Note: the PDK is modified. The flow below ran on IHP SG13G2 with a modified .lib file, in which the cells' delays, pin capacitances and power were randomly rescaled. The results are therefore not those of the original IHP SG13G2. The other PDK files (.lef, .gds, wire RC) are unchanged.

$ cat config.mk
export PLATFORM = ihp-sg13g2
export DESIGN_NAME = imem_loader
export DESIGN_NICKNAME = d
export VERILOG_FILES = /design/src/rtl/imem_loader.sv
export SDC_FILE = /design/constraint.sdc
export NUM_CORES = 1
export LEC_CHECK = 0
export BUFFER_PORTS_ARGS = -buffer_cell sg13g2_buf_4
export CAP_MARGIN = 40
export CELL_PAD_IN_SITES_DETAIL_PLACEMENT = 1
export CELL_PAD_IN_SITES_GLOBAL_PLACEMENT = 2
export CORE_MARGIN = 24
export CORE_UTILIZATION = 40
export DETAILED_ROUTE_END_ITERATION = 12
export LIB_FILES = /design/modified/sg13g2_stdcell_typ_1p20V_25C.lib
export PLACE_DENSITY_LB_ADDON = 0.1
export SLEW_MARGIN = 20
export SYNTH_ARGS = -nofsm -noshare
export SYNTH_HDL_FRONTEND = slang
export SYNTH_SLANG_ARGS = --single-unit
$ cat constraint.sdc
create_clock -name clk -period 0.8 [get_ports clk]
set_input_delay 0.12 -clock clk [delete_from_list [all_inputs] [get_ports clk]]
set_output_delay 0.12 -clock clk [all_outputs]
set_load 0.02 [all_outputs]
$ cat src/rtl/imem_loader.sv
// Loads a 32-bit instruction stream into a byte store big-endian, one byte per cycle, and has a registered 4-byte fetch read port.
// Latency: an accepted word is fully written 4 cycles after acceptance; rd_data is valid 1 cycle after rd_addr.
// Backpressure: in_ready drops for the 4 write cycles and stays low once the load is done or the store is full.
module imem_loader #(
    parameter int DEPTH = 64
) (
    input  logic        clk,
    input  logic        rst,
    input  logic        in_valid,
    input  logic [31:0] in_data,
    input  logic        in_last,
    output logic        in_ready,
    input  logic [5:0]  rd_addr,
    output logic [31:0] rd_data,
    output logic        busy,
    output logic        done,
    output logic        full,
    output logic [4:0]  word_count
);

    typedef enum logic [2:0] {IDLE, WR0, WR1, WR2, WR3, DONE} state_t;

    localparam logic [6:0] DEPTH_L = 7'(DEPTH);

    state_t      state;
    logic [7:0]  mem [0:63];
    logic [31:0] hold_dat;
    logic        hold_last;
    logic [6:0]  wr_ptr;
    logic [6:0]  ptr_next;
    logic        at_end;
    logic [5:0]  rd_a1, rd_a2, rd_a3;

    assign ptr_next = wr_ptr + 7'd4;
    assign at_end   = (ptr_next == DEPTH_L);

    // Read addresses wrap naturally through the 6-bit adders.
    assign rd_a1 = rd_addr + 6'd1;
    assign rd_a2 = rd_addr + 6'd2;
    assign rd_a3 = rd_addr + 6'd3;

    always_ff @(posedge clk) begin
        if (rst) begin
            state      <= IDLE;
            hold_dat   <= '0;
            hold_last  <= 1'b0;
            wr_ptr     <= '0;
            word_count <= '0;
            in_ready   <= 1'b1;
            busy       <= 1'b0;
            done       <= 1'b0;
            full       <= 1'b0;
            rd_data    <= '0;
            for (int i = 0; i < 64; i++) begin
                mem[i] <= '0;
            end
        end else begin
            // Sampled before this edge's byte write lands, so a collision returns the old byte.
            rd_data <= {mem[rd_addr], mem[rd_a1], mem[rd_a2], mem[rd_a3]};

            case (state)
                IDLE: begin
                    if (in_valid) begin
                        hold_dat  <= in_data;
                        hold_last <= in_last;
                        in_ready  <= 1'b0;
                        busy      <= 1'b1;
                        state     <= WR0;
                    end
                end
                WR0: begin
                    mem[wr_ptr[5:0]] <= hold_dat[31:24];
                    state            <= WR1;
                end
                WR1: begin
                    mem[wr_ptr[5:0] + 6'd1] <= hold_dat[23:16];
                    state                   <= WR2;
                end
                WR2: begin
                    mem[wr_ptr[5:0] + 6'd2] <= hold_dat[15:8];
                    state                   <= WR3;
                end
                WR3: begin
                    mem[wr_ptr[5:0] + 6'd3] <= hold_dat[7:0];
                    wr_ptr                  <= ptr_next;
                    word_count              <= word_count + 5'd1;
                    busy                    <= 1'b0;
                    if (hold_last || at_end) begin
                        done  <= 1'b1;
                        full  <= at_end;
                        state <= DONE;
                    end else begin
                        in_ready <= 1'b1;
                        state    <= IDLE;
                    end
                end
                DONE: begin
                    state <= DONE;
                end
                default: begin
                    state <= IDLE;
                end
            endcase
        end
    end

endmodule

$ cat ihp-sg13g2_excerpts/config.mk
# Excerpt of ihp-sg13g2/config.mk
# The design's config.mk overrides what is set with ?=.
export DONT_USE_CELLS += \
sg13g2_lgcp_1 \
sg13g2_sighold \
sg13g2_slgcp_1 \
sg13g2_dfrbp_2
export MIN_ROUTING_LAYER    ?= Metal2
export MAX_ROUTING_LAYER    ?= Metal5
$ cat ihp-sg13g2_excerpts/tech.lef
# Excerpt of ihp-sg13g2/lef/sg13g2_tech.lef
LAYER Metal2
  TYPE ROUTING ;
  DIRECTION VERTICAL ;
  PITCH 0.48 ;
  WIDTH 0.20 ;
END Metal2
LAYER Metal3
  TYPE ROUTING ;
  DIRECTION HORIZONTAL ;
  PITCH 0.42 ;
  WIDTH 0.20 ;
END Metal3
LAYER Metal4
  TYPE ROUTING ;
  DIRECTION VERTICAL ;
  PITCH 0.48 ;
  WIDTH 0.20 ;
END Metal4
LAYER Metal5
  TYPE ROUTING ;
  DIRECTION HORIZONTAL ;
  PITCH 0.42 ;
  WIDTH 0.20 ;
END Metal5
# Excerpt of ihp-sg13g2/lef/sg13g2_stdcell.lef
SITE CoreSite
  CLASS CORE ;
  SIZE 0.48 BY 3.78 ;
END CoreSite
$ cat ihp-sg13g2_excerpts/setRC.tcl
# Excerpt of ihp-sg13g2/setRC.tcl
# kohm/um and pF/um, for estimates until the routed wires are extracted.
set_layer_rc -layer Metal2 -resistance 2.53519E-03 -capacitance 1.69121E-04
set_layer_rc -layer Metal3 -resistance 1.54329E-03 -capacitance 1.82832E-04
set_layer_rc -layer Metal4 -resistance 6.31424E-04 -capacitance 1.66454E-04
set_layer_rc -layer Metal5 -resistance 6.84051E-04 -capacitance 8.57431E-05
set_wire_rc -signal -resistance 2.07259E-03 -capacitance 1.73072E-04
set_wire_rc -clock -resistance 2.48603E-03 -capacitance 1.44812E-04
$ cat ihp-sg13g2_excerpts/modified/cells.lib
/* modified .lib (not the original values) */
/* Excerpt of the modified library that the flow read. Cells: for some kinds of gate, the type with
   the most instances after synthesis of the first run. Some cells of the worst setup path after
   layout of the first run are included. Delay tables are given for some arcs of that path, cut to
   the rows and columns near its slews and loads. Where several tables fit an arc's edges, the
   slowest sets its delay; tables that set no delay on this path are left out. The other tables are
   samples, cut to their first index points. Other cells, attributes and tables are omitted. */
/* /design/modified/sg13g2_stdcell_typ_1p20V_25C.lib (modified) */
library (sg13g2_stdcell_typ_1p20V_25C) {
  delay_model : table_lookup;
  capacitive_load_unit (1,pf);
  leakage_power_unit : "1pW";
  time_unit : "1ns";
  voltage_unit : "1V";
  nom_voltage : 1.2;
  power_lut_template (POWER_7x7ds1) {
    variable_1 : input_transition_time;
    variable_2 : total_output_net_capacitance;
  }
  lu_table_template (TIMING_DELAY_7x7ds1) {
    variable_1 : input_net_transition;
    variable_2 : total_output_net_capacitance;
  }
  power_lut_template (passive_POWER_7x1ds1) {
    variable_1 : input_transition_time;
  }
  cell (sg13g2_a21oi_1) {
    area : 9.072;
    cell_leakage_power : 122.49;
    pin (Y) {
      direction : "output";
      function : "!((A1*A2)+B1)";
      max_capacitance : 0.3;
    }
    pin (A1) {
      direction : "input";
      capacitance : 0.00325503;
      rise_capacitance : 0.00322479;
      fall_capacitance : 0.00328527;
    }
    pin (A2) {
      direction : "input";
      capacitance : 0.00329345;
      rise_capacitance : 0.00334349;
      fall_capacitance : 0.00324341;
    }
    pin (B1) {
      direction : "input";
      capacitance : 0.00310855;
      rise_capacitance : 0.0031847;
      fall_capacitance : 0.00303241;
    }
  }
  cell (sg13g2_a221oi_1) {
    area : 14.5152;
    pin (Y) {
      direction : "output";
      function : "!((A1*A2)+(B1*B2)+C1)";
      max_capacitance : 0.3;
      timing () {
        related_pin : "C1";
        timing_sense : negative_unate;
        timing_type : combinational;
        when : "(!A1 * !A2 * B1 * !B2)";
        cell_rise (TIMING_DELAY_7x7ds1) {
          index_1 ("0.0186, 0.0966");
          index_2 ("0.001, 0.0234, 0.039");
          values ( \
            "0.0553602, 0.207375, 0.310944", \
            "0.0812024, 0.236764, 0.340786" \
          );
        }
      }
    }
    pin (A1) {
      direction : "input";
      capacitance : 0.00320387;
      rise_capacitance : 0.00317655;
      fall_capacitance : 0.0032312;
    }
    pin (A2) {
      direction : "input";
      capacitance : 0.00324267;
      rise_capacitance : 0.00329482;
      fall_capacitance : 0.00319053;
    }
    pin (B1) {
      direction : "input";
      capacitance : 0.00315849;
      rise_capacitance : 0.00314951;
      fall_capacitance : 0.00316748;
    }
    pin (B2) {
      direction : "input";
      capacitance : 0.00326224;
      rise_capacitance : 0.00333207;
      fall_capacitance : 0.00319242;
    }
    pin (C1) {
      direction : "input";
      capacitance : 0.00308437;
      rise_capacitance : 0.00316804;
      fall_capacitance : 0.0030007;
    }
  }
  cell (sg13g2_and2_1) {
    area : 9.072;
    cell_leakage_power : 127.977;
    pin (X) {
      direction : "output";
      function : "(A*B)";
      max_capacitance : 0.3;
      timing () {
        related_pin : "A";
        timing_sense : positive_unate;
        timing_type : combinational;
        cell_rise (TIMING_DELAY_7x7ds1) {
          index_1 ("0.0186, 0.0966, 0.174");
          index_2 ("0.001, 0.0234");
          values ( \
            "0.053701, 0.109416", \
            "0.0797746, 0.136278", \
            "0.0968849, 0.154058" \
          );
        }
      }
    }
    pin (A) {
      direction : "input";
      capacitance : 0.00188149;
      rise_capacitance : 0.00188283;
      fall_capacitance : 0.00188015;
    }
    pin (B) {
      direction : "input";
      capacitance : 0.00187673;
      rise_capacitance : 0.00191623;
      fall_capacitance : 0.00183723;
    }
  }
  cell (sg13g2_buf_1) {
    area : 7.2576;
    cell_leakage_power : 80.5314;
    pin (X) {
      direction : "output";
      function : "A";
      max_capacitance : 0.3;
    }
    pin (A) {
      direction : "input";
      capacitance : 0.00221812;
      rise_capacitance : 0.00224688;
      fall_capacitance : 0.00218937;
    }
  }
  cell (sg13g2_buf_8) {
    area : 23.5872;
    pin (X) {
      direction : "output";
      function : "A";
      max_capacitance : 2.4;
      timing () {
        related_pin : "A";
        timing_sense : positive_unate;
        timing_type : combinational;
        cell_rise (TIMING_DELAY_7x7ds1) {
          index_1 ("0.0186, 0.0966");
          index_2 ("0.001, 0.1872");
          values ( \
            "0.0290526, 0.0669297", \
            "0.0487128, 0.0872014" \
          );
        }
      }
    }
    pin (A) {
      direction : "input";
      capacitance : 0.00839446;
      rise_capacitance : 0.00853467;
      fall_capacitance : 0.00825427;
    }
  }
  cell (sg13g2_dfrbpq_1) {
    area : 48.9888;
    cell_leakage_power : 454.359;
    pin (Q) {
      direction : "output";
      function : "IQ";
      max_capacitance : 0.3;
      timing () {
        related_pin : "CLK";
        timing_sense : non_unate;
        timing_type : rising_edge;
        cell_rise (TIMING_DELAY_7x7ds1) {
          index_1 ("0.0186, 0.0966");
          index_2 ("0.001, 0.0234, 0.039");
          values ( \
            "0.0812822, 0.115209, 0.137733", \
            "0.100819, 0.135045, 0.15763" \
          );
        }
      }
    }
    pin (CLK) {
      direction : "input";
      capacitance : 0.00282507;
      rise_capacitance : 0.00302874;
      fall_capacitance : 0.00258746;
      internal_power () {
        rise_power (passive_POWER_7x1ds1) {
          index_1 ("0.0186, 0.0966, 0.174");
          values ( \
            "0.0112677, 0.0108737, 0.0109006" \
          );
        }
      }
    }
    pin (D) {
      direction : "input";
      capacitance : 0.00144801;
      rise_capacitance : 0.00143772;
      fall_capacitance : 0.00145831;
    }
    pin (RESET_B) {
      direction : "input";
      capacitance : 0.00518839;
      rise_capacitance : 0.00519852;
      fall_capacitance : 0.00517995;
    }
    ff (IQ,IQN) {
      clear : "RESET_B'";
      clocked_on : "CLK";
      next_state : "D";
    }
  }
  cell (sg13g2_inv_1) {
    area : 5.4432;
    cell_leakage_power : 42.2121;
    pin (Y) {
      direction : "output";
      function : "!(A)";
      max_capacitance : 0.3;
      timing () {
        related_pin : "A";
        timing_sense : negative_unate;
        timing_type : combinational;
        cell_rise (TIMING_DELAY_7x7ds1) {
          index_1 ("0.0186, 0.0966");
          index_2 ("0.001, 0.0234, 0.039");
          values ( \
            "0.0180969, 0.0747093, 0.112761", \
            "0.0350534, 0.112094, 0.151661" \
          );
        }
      }
    }
    pin (A) {
      direction : "input";
      capacitance : 0.00220794;
      rise_capacitance : 0.00224778;
      fall_capacitance : 0.0021681;
    }
  }
  cell (sg13g2_mux2_1) {
    area : 18.144;
    cell_leakage_power : 189.681;
    pin (X) {
      direction : "output";
      function : "(!S*A0)+(S*A1)";
      max_capacitance : 0.3;
      timing () {
        related_pin : "A0";
        timing_sense : positive_unate;
        timing_type : combinational;
        cell_rise (TIMING_DELAY_7x7ds1) {
          index_1 ("0.0186, 0.0966, 0.174");
          index_2 ("0.001, 0.0234");
          values ( \
            "0.0466575, 0.0883638", \
            "0.0676308, 0.109534", \
            "0.081903, 0.124333" \
          );
        }
      }
      internal_power () {
        related_pin : "S";
        rise_power (POWER_7x7ds1) {
          index_1 ("0.0186, 0.0966");
          index_2 ("0.001, 0.0234");
          values ( \
            "0.00698911, 0.00728217", \
            "0.00691878, 0.00719698" \
          );
        }
      }
    }
    pin (A0) {
      direction : "input";
      capacitance : 0.00236347;
      rise_capacitance : 0.00239956;
      fall_capacitance : 0.00232737;
    }
    pin (A1) {
      direction : "input";
      capacitance : 0.00245192;
      rise_capacitance : 0.00248787;
      fall_capacitance : 0.00241597;
    }
    pin (S) {
      direction : "input";
      capacitance : 0.00429276;
      rise_capacitance : 0.0043321;
      fall_capacitance : 0.00425343;
    }
  }
  cell (sg13g2_nand3_1) {
    area : 9.072;
    cell_leakage_power : 67.1323;
    pin (Y) {
      direction : "output";
      function : "!(A*B*C)";
      max_capacitance : 0.3;
      timing () {
        related_pin : "B";
        timing_sense : negative_unate;
        timing_type : combinational;
        cell_fall (TIMING_DELAY_7x7ds1) {
          index_1 ("0.0186, 0.0966");
          index_2 ("0.001, 0.0234");
          values ( \
            "0.0383867, 0.135823", \
            "0.0570966, 0.160607" \
          );
        }
      }
    }
    pin (A) {
      direction : "input";
      capacitance : 0.00293737;
      rise_capacitance : 0.00297405;
      fall_capacitance : 0.00290068;
    }
    pin (B) {
      direction : "input";
      capacitance : 0.00306968;
      rise_capacitance : 0.00317721;
      fall_capacitance : 0.00296215;
    }
    pin (C) {
      direction : "input";
      capacitance : 0.00303875;
      rise_capacitance : 0.00316226;
      fall_capacitance : 0.00291525;
    }
  }
  cell (sg13g2_nor2_1) {
    area : 7.2576;
    cell_leakage_power : 92.8743;
    pin (Y) {
      direction : "output";
      function : "!(A+B)";
      max_capacitance : 0.3;
      timing () {
        related_pin : "A";
        timing_sense : negative_unate;
        timing_type : combinational;
        cell_rise (TIMING_DELAY_7x7ds1) {
          index_1 ("0.0186, 0.0966");
          index_2 ("0.001, 0.0234");
          values ( \
            "0.0314609, 0.129688", \
            "0.049208, 0.15303" \
          );
        }
      }
    }
    pin (A) {
      direction : "input";
      capacitance : 0.00258458;
      rise_capacitance : 0.00256035;
      fall_capacitance : 0.0026088;
    }
    pin (B) {
      direction : "input";
      capacitance : 0.0024812;
      rise_capacitance : 0.00254385;
      fall_capacitance : 0.00241854;
    }
  }
  cell (sg13g2_o21ai_1) {
    area : 9.072;
    cell_leakage_power : 65.8528;
    pin (Y) {
      direction : "output";
      function : "!((A1+A2)*B1)";
      max_capacitance : 0.3;
      timing () {
        related_pin : "A1";
        timing_sense : negative_unate;
        timing_type : combinational;
        cell_rise (TIMING_DELAY_7x7ds1) {
          index_1 ("0.0186, 0.0966, 0.174");
          index_2 ("0.001, 0.0234");
          values ( \
            "0.043447, 0.145358", \
            "0.0619764, 0.166421", \
            "0.0740246, 0.184447" \
          );
        }
      }
      internal_power () {
        related_pin : "B1";
        rise_power (POWER_7x7ds1) {
          index_1 ("0.0186, 0.0966");
          index_2 ("0.001, 0.0234");
          values ( \
            "0.00201958, 0.00263202", \
            "0.00183669, 0.00235055" \
          );
        }
      }
    }
    pin (A1) {
      direction : "input";
      capacitance : 0.00276467;
      rise_capacitance : 0.00284063;
      fall_capacitance : 0.00268871;
    }
    pin (A2) {
      direction : "input";
      capacitance : 0.00273929;
      rise_capacitance : 0.00289258;
      fall_capacitance : 0.002586;
    }
    pin (B1) {
      direction : "input";
      capacitance : 0.0026319;
      rise_capacitance : 0.00270569;
      fall_capacitance : 0.0025581;
    }
  }
  cell (sg13g2_or2_1) {
    area : 9.072;
    cell_leakage_power : 96.5118;
    pin (X) {
      direction : "output";
      function : "(A+B)";
      max_capacitance : 0.3;
    }
    pin (A) {
      direction : "input";
      capacitance : 0.00222187;
      rise_capacitance : 0.00221337;
      fall_capacitance : 0.00223037;
    }
    pin (B) {
      direction : "input";
      capacitance : 0.00206741;
      rise_capacitance : 0.00211406;
      fall_capacitance : 0.00202074;
    }
  }
  cell (sg13g2_or4_1) {
    area : 14.5152;
    pin (X) {
      direction : "output";
      function : "(A+B+C+D)";
      max_capacitance : 0.3;
      timing () {
        related_pin : "C";
        timing_sense : positive_unate;
        timing_type : combinational;
        cell_rise (TIMING_DELAY_7x7ds1) {
          index_1 ("0.3294, 0.6408");
          index_2 ("0.001, 0.0234");
          values ( \
            "0.10332, 0.147906", \
            "0.135282, 0.18457" \
          );
        }
      }
    }
    pin (A) {
      direction : "input";
      capacitance : 0.00232906;
      rise_capacitance : 0.00234092;
      fall_capacitance : 0.00231721;
    }
    pin (B) {
      direction : "input";
      capacitance : 0.00224744;
      rise_capacitance : 0.00227903;
      fall_capacitance : 0.00221585;
    }
    pin (C) {
      direction : "input";
      capacitance : 0.00221795;
      rise_capacitance : 0.00226383;
      fall_capacitance : 0.00217208;
    }
    pin (D) {
      direction : "input";
      capacitance : 0.00214406;
      rise_capacitance : 0.00223791;
      fall_capacitance : 0.00205021;
    }
  }
  cell (sg13g2_tiehi) {
    area : 7.2576;
    cell_leakage_power : 50.5175;
    pin (L_HI) {
      direction : "output";
      function : "1";
    }
  }
  cell (sg13g2_xnor2_1) {
    area : 14.5152;
    cell_leakage_power : 163.604;
    pin (Y) {
      direction : "output";
      function : "!(A^B)";
      max_capacitance : 0.3;
      timing () {
        related_pin : "B";
        timing_sense : positive_unate;
        timing_type : combinational;
        when : "A";
        cell_fall (TIMING_DELAY_7x7ds1) {
          index_1 ("0.0186, 0.0966, 0.174");
          index_2 ("0.001, 0.0234");
          values ( \
            "0.0532355, 0.120761", \
            "0.0769289, 0.14624", \
            "0.0923135, 0.16248" \
          );
        }
      }
    }
    pin (A) {
      direction : "input";
      capacitance : 0.00573423;
      rise_capacitance : 0.00576808;
      fall_capacitance : 0.00570037;
    }
    pin (B) {
      direction : "input";
      capacitance : 0.00519008;
      rise_capacitance : 0.0052118;
      fall_capacitance : 0.00516835;
    }
  }
}
Results with the modified .lib:
* Use of the excerpt's cells after synthesis of the first run
** Cells by type
- o21ai_1 :: count 729, area 6613.5 um^2
- dfrbpq_1 :: count 594, area 29099.3 um^2
- nand3_1 :: count 525, area 4762.8 um^2
- buf_1 :: count 407, area 2953.8 um^2
- mux2_1 :: count 338, area 6132.7 um^2
- a21oi_1 :: count 197, area 1787.2 um^2
- nor2_1 :: count 148, area 1074.1 um^2
- inv_1 :: count 78, area 424.6 um^2
- a221oi_1 :: count 74, area 1074.1 um^2
- and2_1 :: count 69, area 626.0 um^2
- buf_8 :: count 34, area 802.0 um^2
- xnor2_1 :: count 25, area 362.9 um^2
- or2_1 :: count 19, area 172.4 um^2
- or4_1 :: count 2, area 29.0 um^2
- tiehi :: count 1, area 7.3 um^2
- types not in the excerpt (25) :: count 1399, area 21290.7 um^2
- total :: count 4639, area 77212.4 um^2

* Worst setup path after layout of the first run, arc by arc
Extracted parasitics: loads include the wires, and delays are computed at the effective capacitance, not at the whole load.
** Launch
- Path type :: input to register
- Input arrival :: 0.1200 ns
** Arcs
- buf_8 :: pins A -> X, transitions rise -> rise, wire delay to the input 0.0001 ns, input slew 0.0002 ns, load 0.0414 pF, cell delay 0.0317 ns, output arrival 0.1518 ns
- buf_8 :: pins A -> X, transitions rise -> rise, wire delay to the input 0.0026 ns, input slew 0.0172 ns, load 0.0367 pF, cell delay 0.0358 ns, output arrival 0.1901 ns
- nand3_1 :: pins B -> Y, transitions rise -> fall, wire delay to the input 0.0007 ns, input slew 0.0159 ns, load 0.0098 pF, cell delay 0.0757 ns, output arrival 0.2664 ns
- buf_1 :: pins A -> X, transitions fall -> fall, wire delay to the input 0.0001 ns, input slew 0.0722 ns, load 0.0041 pF, cell delay 0.0431 ns, output arrival 0.3096 ns
- buf_1 :: pins A -> X, transitions fall -> fall, wire delay to the input 0.0000 ns, input slew 0.0126 ns, load 0.0065 pF, cell delay 0.0331 ns, output arrival 0.3427 ns
- xnor2_1 :: pins B -> Y, transitions fall -> fall, wire delay to the input 0.0001 ns, input slew 0.0151 ns, load 0.0089 pF, cell delay 0.0760 ns, output arrival 0.4187 ns
- buf_8 :: pins A -> X, transitions fall -> fall, wire delay to the input 0.0000 ns, input slew 0.0517 ns, load 0.0826 pF, cell delay 0.0534 ns, output arrival 0.4722 ns
- buf_2 :: pins A -> X, transitions fall -> fall, wire delay to the input 0.0032 ns, input slew 0.0254 ns, load 0.0223 pF, cell delay 0.0480 ns, output arrival 0.5234 ns
- buf_8 :: pins A -> X, transitions fall -> fall, wire delay to the input 0.0006 ns, input slew 0.0239 ns, load 0.0720 pF, cell delay 0.0455 ns, output arrival 0.5694 ns
- a221oi_1 :: pins C1 -> Y, transitions fall -> rise, wire delay to the input 0.0033 ns, input slew 0.0228 ns, load 0.0045 pF, cell delay 0.0804 ns, output arrival 0.6532 ns
- a21oi_1 :: pins B1 -> Y, transitions rise -> fall, wire delay to the input 0.0000 ns, input slew 0.1123 ns, load 0.0047 pF, cell delay 0.0543 ns, output arrival 0.7075 ns
- buf_2 :: pins A -> X, transitions fall -> fall, wire delay to the input 0.0000 ns, input slew 0.0464 ns, load 0.0094 pF, cell delay 0.0443 ns, output arrival 0.7519 ns
- a221oi_1 :: pins B2 -> Y, transitions fall -> rise, wire delay to the input 0.0002 ns, input slew 0.0145 ns, load 0.0365 pF, cell delay 0.3824 ns, output arrival 1.1345 ns
- or4_1 :: pins C -> X, transitions rise -> rise, wire delay to the input 0.0014 ns, input slew 0.4585 ns, load 0.0027 pF, cell delay 0.1200 ns, output arrival 1.2559 ns
** At the end point
- Arrival time :: 1.2559 ns
- Data required time :: 0.9118 ns
- Path slack :: -0.3441 ns

Results with the modified .lib:
==> results of run 1 <==
-- routing by layer --
layer   up-vias  track usage
Metal5        -            0
Metal4       98       0.0105
Metal3     1836        0.268
Metal2    20800        0.343
Metal1    20200            -
-- kinds of logic after synthesis --
family / Yosys count / share of synthesized area
AOI/OAI and AO/OA: 1095 / 0.136
DFF: 594 / 0.377
xor gates and xnor gates: 32 / 0.00602
buffers and inverters: 899 / 0.111
other: 1 / 0.0000940
muxes: 609 / 0.213
and+or+nand+nor: 1409 / 0.156
-- worst register-to-register path, stage by stage, from the launching register on --
cell	delay [ns]
dfrbpq_1	0.09
mux2_1	0.09
o21ai_1	0.06
o21ai_1	0.03
a21oi_1	0.07
buf_2	0.05
a21oi_2	0.06
a221oi_1	0.39
buf_2	0.10
a221oi_1	0.06
-- cell usage after synthesis, types with 3 or more instances --
master,count,area (µm²)
or2_1,19,172
xor2_1,7,102
nand3_1,525,4760
a22oi_1,81,879
buf_8,34,802
buf_2,209,1900
nor2_1,148,1070
nor3_1,51,463
xnor2_1,25,363
dfrbpq_1,594,29100
or3_1,8,102
and2_1,69,626
mux4_1,271,10300
a21o_1,11,140
inv_2,4,29.0
nand3b_1,3,38.1
nor2_2,3,32.7
a21oi_2,3,43.5
inv_1,78,425
mux2_1,338,6130
nand4_1,25,272
a21oi_1,197,1790
buf_1,407,2950
and3_1,6,76.2
o21ai_1,729,6610
nor4_1,13,142
nor2b_1,19,172
nand2b_1,148,1340
a221oi_1,74,1070
buf_4,165,2400
nand2_1,361,2620
-- metrics by stage --
step	instance area [µm²]	hold WS [ns]	setup WS (ns)	TNS (ns)
2_1_floorplan	81900	0.145	-0.0622	-0.371
3_3_place_gp	91700	0.151	-0.592	-55.89
3_5_place_dp	91700	0.153	-0.591	-60.90
4_1_cts	101000	0.0510	-0.252	-19.89
5_1_grt	103000	0.0517	-0.294	-52.07
6_report	103000	0.155	-0.344	-14.46
-- timing repair --
action / CTS / global route
endpoints found under the hold margin: 37 / 0
hold buffers: 36 / 0
gates resized for setup: 324 / 244
pin swaps: 260 / 207
setup endpoints to repair: 509 / 556
gates cloned: 0 / 0
setup buffers: 100 / 74
-- flip-flops by register name, indices dropped and copies added (netlist names), 3 cells and up --
| register | count |
|---|---|
| hold_dat | 32 |
| mem | 512 |
| rd_data | 32 |
| state | 3 |
| word_count | 5 |
| wr_ptr | 5 |
-- cell usage in the layout (no fill, tap or decap), types with 5 or more instances in the layout --
| cell type | netlist | final |
|---|---|---|
| nor4_2 | 1 | 8 |
| a21oi_2 | 3 | 30 |
| and2_2 | 0 | 6 |
| dlygate4sd3_1 | 0 | 36 |
| nand2_2 | 2 | 35 |
| buf_4 | 165 | 289 |
| or2_1 | 19 | 19 |
| a22oi_1 | 81 | 81 |
| buf_8 | 34 | 234 |
| buf_1 | 407 | 818 |
| nand2_1 | 361 | 328 |
| mux2_1 | 338 | 333 |
| buf_2 | 209 | 410 |
| or3_1 | 8 | 8 |
| xor2_1 | 7 | 7 |
| mux4_1 | 271 | 271 |
| nand2b_1 | 148 | 148 |
| inv_2 | 4 | 10 |
| tiehi | 1 | 594 |
| inv_1 | 78 | 70 |
| buf_16 | 2 | 195 |
| nor2_1 | 148 | 132 |
| o21ai_1 | 729 | 729 |
| nor2b_1 | 19 | 15 |
| a221oi_1 | 74 | 74 |
| dfrbpq_1 | 594 | 570 |
| nor3_2 | 2 | 14 |
| nor4_1 | 13 | 6 |
| xnor2_1 | 25 | 25 |
| nand4_1 | 25 | 25 |
| a21o_1 | 11 | 11 |
| and2_1 | 69 | 63 |
| nor2_2 | 3 | 19 |
| mux2_2 | 0 | 5 |
| dfrbpq_2 | 0 | 24 |
| nor2b_2 | 1 | 5 |
| nor3_1 | 51 | 39 |
| a21oi_1 | 197 | 170 |
| nand3_1 | 525 | 525 |
-- final cells by class --
type,instances,area (µm²),area share
Multi-Input combinational cell,3145,40000,0.390
Tie cell,594,4310,0.0419
Clock inverter,1,18.1,0.000177
Sequential cell,594,29100,0.283
Clock buffer,97,4400,0.0428
Timing Repair Buffer,1885,24400,0.237
Antenna cell,1,5.44,0.0000530
Inverter,82,475,0.00462
-- where the power goes --
group	internal (mW)	switching, mW
combinational	7.18	6.24
sequential	41.6	0.170
clock	17.9	9.96
total	66.7	16.4
-- how the worst max path moves through the flow --
stage	end	slack, ns	cells after the start
2_1_floorplan	rd_data[30]	-0.06	10
3_3_place_gp	rd_data[21]	-0.59	12
3_5_place_dp	rd_data[21]	-0.59	12
4_1_cts	rd_data[0]	-0.25	8
5_1_grt	rd_data[0]	-0.29	8
6_report	rd_data[21]	-0.34	14
==> flow_summary.toml, run 1 <==
[timing]
fanout_violations = 1
fmax_mhz = 874
period_share = 1.43
worst_slack_ns = -0.344
grt_setup_unrepaired = "true"
slew_violations = 0
hold_viol_final = 0
slew-limit-headroom = 0.817
setup-violations-final = 428
worst_pin_slew_ns = 0.458
period_minus_slack_ns = 1.14
finClkSkew_ns = 0.0171

[synthesis]
post_synth_num_cell_types = 40
post_synth.cell_area_avg_um2 = 16.6
ys_seq_elements = 594
register_area_share_after_synthesis = 0.377
synth_warnings = 1
synth_cells = 4639
netlist_area_mm2 = 0.0772
commonest_register_cell_after_synthesis = "dfrbpq_1"

[hold_path]
holdCritPathClass = "reg -> reg"
hold-path-cell-count = 2
holdCritStartpoint = "mem[54][0]"
hold_endpoint = "mem[54][0]"

[place]
port-buffer-count = 82
post-dp-hpwl_um = 235000
routabilityCongestion = 0.631
numPlacedInstances = 6133

[route]
antenna_left = 0
post_detailed_route_wirelength_per_cell_um = 45.3
drt-initial-drc-count = 3706
residual_drc_count = 0
route.vias.total = 42900
routed_wl_um = 290000
top_layer_used = "Metal5"
initial_drt_pass_iterations = 5
dr_wl_metal3_um = 138000
detail_route.vias_per_cell = 6.70
metal4_wirelength_um = 17600
drt_metal2_wl_um = 133000

[worst_setup_path]
cp-start-kind = "input pin"
timing.critical_path.max_delay_family = "compound AO/OA/AOI/OAI gates"
most_frequent_cp_cell = "buf_8"
reg2reg_slack_ns = -0.25
critPathRequiredTime_ns = 0.91
worst-endpoint-arrival_ns = 1.26
timing.critical_path.slowest_stage_cell = "a221oi_1"
end_kind = "flip-flop"
cp_slowest_stage_delay_ns = 0.38
path_cells = "buf_8 -> buf_8 -> nand3_1 -> buf_1 -> buf_1 -> xnor2_1 -> buf_8 -> buf_2 -> buf_8 -> a221oi_1 -> a21oi_1 -> buf_2 -> a221oi_1 -> or4_1"
timing.critical_path.buf_inv = 8
worst-setup-path-type = "in -> reg"
rr_endpoint = "rd_data[0]"
rr_startpoint = "mem[47][0]"
reg2reg_depth = 9
path_max_fanout = 8
worst_setup_path_startpoint = "rd_addr[1]"

[clock_network]
htreeDepth = 4
ctsRootBufferMaster = "buf_16"
cts.clk_slew.worst_paths_ns = 0.01
clk-insertion-delay-late_ns = 0.18
cts_buffers = 92
cts_tree = "done"
clock_sink_count = 594
max-clock-path-buffers = 3

[floorplanning]
io_pins = 83
num_tap_cells = 0
floorplan.die.height_um = 487
die_area_mm2 = 0.238
start_util = 0.404
std_cell_core_area_mm2 = 0.191
die_width_um = 487
row_count = 115

[global_routing]
vias_in_the_first_global_route = 43200
groute.usage.overall = 0.154
largest_net_degree_at_the_start_of_global_routing = 17
grt_antenna_before_repair = 2
gr-total-overflow = 0
first_pass_grt_wire_length_um = 396000

[flow_run]
cap_violations = 0

[final_layout]
drive_above_1_share = 0.202
final.fill_count = 12400
finalNonFillerCells = 6399
syn_to_final_growth_pct = 33.1
finish.net_count = 6436
postLayoutCoreUtil = 0.538

[status]
run_status = "finished, violations left"
failed_checks = "max-fanout violations, negative setup slack"

[pwr]
total_power_mw = 83.1
power-per-cell-area_mw_per_mm2 = 808
ir_drop_mv = 66.4
p_leak_nw = 4820
No activity file was read; power rests on OpenSTA's default activity.
==> inputs of run 2 (changes only) <==
Settings changed: RECOVER_POWER from default to 25.
Results with the modified .lib:
==> run 2 against run 1 <==
Effect of this change: sequential share of layout area barely moved; clock power barely moved; register-to-register slack worse by 0.03 ns; largest cell class unchanged; first-iteration DRC count decreased by 1.1%; count of clock-buffer cells in the layout did not move; power is essentially flat; combinational power barely moved; cell area shrank 0.11%; the run still ends with max-fanout violations, negative setup slack unresolved; highest routed layer unchanged.
==> flow_summary.toml, run 2 (synthesized netlist as in run 1, its figures left out) <==
[timing]
setup_tns_ns = -23.35
finClkSkew_ns = 0.0147
slew_violations = 0
period_share = 1.41
setup-violations-final = 517
hold_viol_final = 0
period_minus_slack_ns = 1.13
fanout_violations = 1
worst_slack_ns = -0.332
slew-limit-headroom = 0.822
worst_pin_slew_ns = 0.447
fmax_mhz = 884
grt_setup_unrepaired = "true"

[clock_network]
clock_sink_count = 594
max-clock-path-buffers = 3
ctsRootBufferMaster = "buf_16"
clk-insertion-delay-late_ns = 0.18
cts_buffers = 92
cts.clk_slew.worst_paths_ns = 0.01
htreeDepth = 4
cts_tree = "done"

[floorplanning]
row_count = 115
start_util = 0.404
io_pins = 83
std_cell_core_area_mm2 = 0.191
num_tap_cells = 0
die_area_mm2 = 0.238
floorplan.die.height_um = 487
die_width_um = 487

[route]
route.vias.total = 42800
residual_drc_count = 0
routed_wl_um = 290000
post_detailed_route_wirelength_per_cell_um = 45.3
drt_metal2_wl_um = 134000
metal4_wirelength_um = 17200
detail_route.vias_per_cell = 6.68
top_layer_used = "Metal5"
antenna_left = 0
drt-initial-drc-count = 3664
dr_wl_metal3_um = 139000
initial_drt_pass_iterations = 5

[final_layout]
finish.net_count = 6436
reg_top3 = "mem x512, hold_dat x32, rd_data x32"
largest_register_by_flop_count = "mem"
drive_above_1_share = 0.199
seqCellArea_mm2 = 0.0291
mostFrequentLayoutCell = "buf_1"
syn_to_final_growth_pct = 33.0
finalNonFillerCells = 6399
final.fill_count = 12400
largest_register_ffs = 512
multi_input_area_mm2 = 0.0400
most-common-layout-cells = "833 x buf_1, 729 x o21ai_1, 594 x tiehi"
postLayoutCoreUtil = 0.538

[worst_setup_path]
rr_endpoint = "rd_data[0]"
critPathRequiredTime_ns = 0.90
timing.critical_path.max_delay_family = "compound AO/OA/AOI/OAI gates"
reg2reg_slack_ns = -0.28
path_max_fanout = 6
timing.critical_path.to = "rd_data[0]"
rr_startpoint = "mem[44][0]"
timing.critical_path.buf_inv = 6
cp_num_cells = 12
end_kind = "flip-flop"
reg2reg_depth = 9
worst_setup_path_startpoint = "rd_addr[3]"
most_frequent_cp_cell = "buf_2"
cp_slowest_stage_delay_ns = 0.40
timing.critical_path.slowest_stage_cell = "a221oi_1"
cp-start-kind = "input pin"
worst-endpoint-arrival_ns = 1.24
worst-setup-path-type = "in -> reg"
path_cells = "buf_8 -> buf_8 -> buf_2 -> nand2_1 -> buf_4 -> nor2_2 -> xnor2_1 -> buf_2 -> a21oi_2 -> a221oi_1 -> buf_2 -> a221oi_1"

[hold_path]
holdCritPathClass = "reg -> reg"
holdCritStartpoint = "mem[54][0]"

[global_routing]
grt_antenna_before_repair = 2
largest_net_degree_at_the_start_of_global_routing = 17
groute.usage.overall = 0.154
first_pass_grt_wire_length_um = 396000
gr-total-overflow = 0
vias_in_the_first_global_route = 43200

[pwr]
power.clock.fraction = 0.336
power-per-cell-area_mw_per_mm2 = 809
p_leak_nw = 4830
ir_drop_mv = 66.5
total_switching_power_mw = 16.4
sw_frac_of_total = 0.197
power_frac_seq = 0.503
internal_power_mw = 66.7
combinationalPowerShare = 0.161
total_power_mw = 83.1

[place]
routabilityCongestion = 0.631
numPlacedInstances = 6133
dpl_worst_slack_ns = -0.591
post-dp-hpwl_um = 235000
port-buffer-count = 82

[status]
run_status = "finished, violations left"
failed_checks = "max-fanout violations, negative setup slack"

[flow_run]
cap_violations = 0
run 2: per-stage QoR:
step / hold slack, ns / cell area, µm²
2_1_floorplan: 0.145 / 81900
4_1_cts: 0.0510 / 101000
3_5_place_dp: 0.153 / 91700
6_report: 0.155 / 103000
3_3_place_gp: 0.151 / 91700
5_1_grt: 0.0503 / 103000
run 2: worst min-delay path by stage:
| stage | cells after the start | end |
|---|---|---|
| floorplan | 2 | mem[14][4] |
| global placement | 2 | mem[30][4] |
| detailed placement | 2 | mem[30][4] |
| CTS | 4 | word_count[4] |
| global route | 4 | word_count[4] |
| finish | 2 | mem[54][0] |
run 2: per-layer routing:
metal   GRT usage  vias to the layer above
Metal5          0                        -
Metal4     0.0105                       33
Metal3      0.268                     1748
Metal2      0.343                    20800
Metal1          -                    20200
run 2: cell type report:
type                    count  share of cell area
multi-input cells        3145               0.390
flip-flops and latches    594               0.284
repair buffers           1885               0.237
clock buffers              97              0.0428
tie cells                 594              0.0420
inverters                  82             0.00463
clock inverters             1            0.000177
diodes                      1           0.0000530
run 2: power by group through the flow:
stage                     clock [mW]  sequential [mW]  combinational [mW]
final                           27.9             41.8                13.4
after global routing            29.0             41.8                13.9
after CTS                       27.9             41.8                12.3
after detailed placement           0             41.9                10.4
after global placement             0             41.9                10.3
after floorplan                    0             41.9                5.81
run 2: timing repair:
action	4_1_cts	5_1_grt
gates cloned	0	0
hold endpoints to repair	37	0
resized for setup	324	244
hold buffers	36	0
pin swaps	260	207
setup buffers	100	74
endpoints found under the setup margin	509	556
run 2: worst reg2reg max path: cells and delay by family, from the launching register on:
kind            cells  stage delay, ns
flops               1            0.10
simple gates        1            0.06
compound gates      6            0.71
buf+inv             2            0.15
==> inputs of run 3 (changes only) <==
--- a/config.mk
+++ b/config.mk
@@ -6,11 +6,11 @@
 export NUM_CORES = 1
 export LEC_CHECK = 0
-export BUFFER_PORTS_ARGS = -buffer_cell sg13g2_buf_4
 export CAP_MARGIN = 40
 export CELL_PAD_IN_SITES_DETAIL_PLACEMENT = 1
 export CELL_PAD_IN_SITES_GLOBAL_PLACEMENT = 2
-export CORE_MARGIN = 24
+export CORE_MARGIN = 25
 export CORE_UTILIZATION = 40
 export DETAILED_ROUTE_END_ITERATION = 12
+export DONT_BUFFER_PORTS = 1
 export LIB_FILES = /design/modified/sg13g2_stdcell_typ_1p20V_25C.lib
 export PLACE_DENSITY_LB_ADDON = 0.1
==> constraint.sdc (replaced) <==
create_clock -name clk -period 0.8 [get_ports clk]
set_input_delay 0 -clock clk [delete_from_list [all_inputs] [get_ports clk]]
set_output_delay 0 -clock clk [all_outputs]
set_load 0.02 [all_outputs]
Results with the modified .lib:
==> run 3 against run 2 <==
Effect of this change: the flow still finishes with violations (max-fanout violations, negative setup slack); critical path type unchanged; non-clock buffer count decreased by 185; highest routed layer unchanged; wire length up 1.4%; worst hold slack lost 0.13 ns; critical endpoint is now rd_data[1]; combinational power shrank 21%.
==> flow_summary.toml, run 3 (synthesized netlist as in run 1, its figures left out) <==
[floorplanning]
row_count = 115
start_util = 0.405
num_tap_cells = 0
floorplan.die.height_um = 489
std_cell_core_area_mm2 = 0.191
die_area_mm2 = 0.239
io_pins = 83
die_width_um = 489

[pwr]
power-per-cell-area_mw_per_mm2 = 827
combinationalPowerShare = 0.131
power.clock.fraction = 0.348
p_leak_nw = 5030
total_power_mw = 80.4
internal_power_mw = 64.7
total_switching_power_mw = 15.7
power_frac_seq = 0.521
sw_frac_of_total = 0.195
ir_drop_mv = 56.9

[final_layout]
most-common-layout-cells = "881 x buf_1, 729 x o21ai_1, 594 x dfrbpq_1, 594 x tiehi, 525 x nand3_1"
final.fill_count = 12700
syn_to_final_growth_pct = 25.8
final_area_mm2 = 0.0971
drive_above_1_share = 0.152
finish.net_count = 6251
largest_register_by_flop_count = "mem"
reg_top3 = "mem x512, hold_dat x32, rd_data x32"
mostFrequentLayoutCell = "buf_1"
largest_register_ffs = 512
finalNonFillerCells = 6231

[status]
run_status = "finished, violations left"
failed_checks = "max-fanout violations, negative setup slack"

[timing]
grt_setup_unrepaired = "true"
period_share = 1.35
worst_pin_slew_ns = 0.488
setup-violations-final = 541
period_minus_slack_ns = 1.08
slew_violations = 0
worst_slack_ns = -0.283
hold_viol_final = 0
slew-limit-headroom = 0.806
fmax_mhz = 923
finClkSkew_ns = 0.0127
fanout_violations = 8

[worst_setup_path]
worst-setup-path-type = "in -> reg"
critPathRequiredTime_ns = 0.91
worst-endpoint-arrival_ns = 1.20
end_kind = "flip-flop"
path_max_fanout = 150
cp-start-kind = "input pin"

[clock_network]
cts_buffers = 92
clock_sink_count = 594
max-clock-path-buffers = 3
cts_tree = "done"
clk-insertion-delay-late_ns = 0.18
htreeDepth = 4
cts.clk_slew.worst_paths_ns = 0.02
ctsRootBufferMaster = "buf_16"

[hold_path]
holdCritPathClass = "in -> reg"

[global_routing]
grt_antenna_before_repair = 4
gr-total-overflow = 0
first_pass_grt_wire_length_um = 391000
groute.usage.overall = 0.152
vias_in_the_first_global_route = 42000
largest_net_degree_at_the_start_of_global_routing = 363

[place]
numPlacedInstances = 5979
detailed_place.area_mm2 = 0.0892
post-dp-hpwl_um = 225000
routabilityCongestion = 0.577
port-buffer-count = 0

[route]
initial_drt_pass_iterations = 5
antenna_left = 0
route.vias.total = 42900
residual_drc_count = 0
post_detailed_route_wirelength_per_cell_um = 47.2
detail_route.vias_per_cell = 6.89
drt-initial-drc-count = 4131
routed_wl_um = 294000

[flow_run]
cap_violations = 0
-- run 3: cell count changes in the layout (fill, tap and decap cells not counted), sizes merged --
cell / previous run / this run
dlygate4sd3: 36 / 54
buf: 1946 / 1743
antennanp: 1 / 18
-- run 3: worst paths after layout --
| check | start | endpoint | slack (ns) | cells past startpoint |
|---|---|---|---|---|
| setup / recovery | rd_addr[1] | rd_data[1] | -0.28 | 14 |
| hold reg to reg | mem[54][0] | mem[54][0] | 0.15 | 2 |
| hold / removal | rd_addr[4] | rd_data[27] | 0.02 | 3 |
| setup reg to reg | state[1] | mem[55][1] | -0.25 | 12 |
-- run 3: critical path: stages --
cell and delay (ns):
o21ai_1 0.14, buf_2 0.07, buf_2 0.04, xnor2_1 0.06
buf_2 0.05, buf_8 0.04, buf_16 0.03, mux4_1 0.08
a22oi_1 0.07, nand3_1 0.12, buf_4 0.06, o21ai_1 0.15
buf_2 0.07, a21oi_2 0.02
-- run 3: power groups by stage --
stage	clock (mW)	combinational, mW	sequential [mW]
after CTS	28.0	9.49	41.9
after detailed placement	0	8.95	42.0
after global placement	0	8.90	42.0
after global routing	29.2	11.2	41.9
final	28.0	10.6	41.8
after floorplan	0	5.67	41.9
-- run 3: layout make-up --
class,instances,area [µm²],area share
Multi-Input combinational cell,3145,39900,0.410
Clock inverter,1,18.1,0.000187
Sequential cell,594,29100,0.300
Inverter,82,504,0.00519
Timing Repair Buffer,1700,18800,0.194
Tie cell,594,4310,0.0444
Clock buffer,97,4400,0.0453
Antenna cell,18,98.0,0.00101
-- run 3: layer usage --
metal	GRT usage	part of all wire	wire (µm)	up-vias
Metal5	0.00204	0.0070	2050	-
Metal4	0.0156	0.079	23200	127
Metal3	0.243	0.44	130000	2163
Metal2	0.357	0.47	139000	20900
Metal1	-	-	-	19800
-- run 3: what timing repair did --
item | in CTS | in global routing
hold buffers | 37 | 18
setup buffers | 50 | 49
gates resized for setup | 105 | 143
hold endpoints to repair | 68 | 49
pin swaps | 77 | 91
gates cloned | 0 | 4
endpoints found under the setup margin | 543 | 549
-- run 3: per-stage QoR --
step / setup TNS [ns] / hold slack [ns] / util / setup WS [ns]
6_report: -66.42 / 0.0213 / 0.509 / -0.283
5_1_grt: -130.18 / -0.0177 / 0.509 / -0.810
4_1_cts: -99.92 / -0.211 / 0.500 / -0.742
3_5_place_dp: -102.52 / 0.0790 / 0.468 / -1.02
3_3_place_gp: -96.79 / 0.0762 / 0.468 / -1.06
2_1_floorplan: 0 / 0.0730 / - / 0.0357
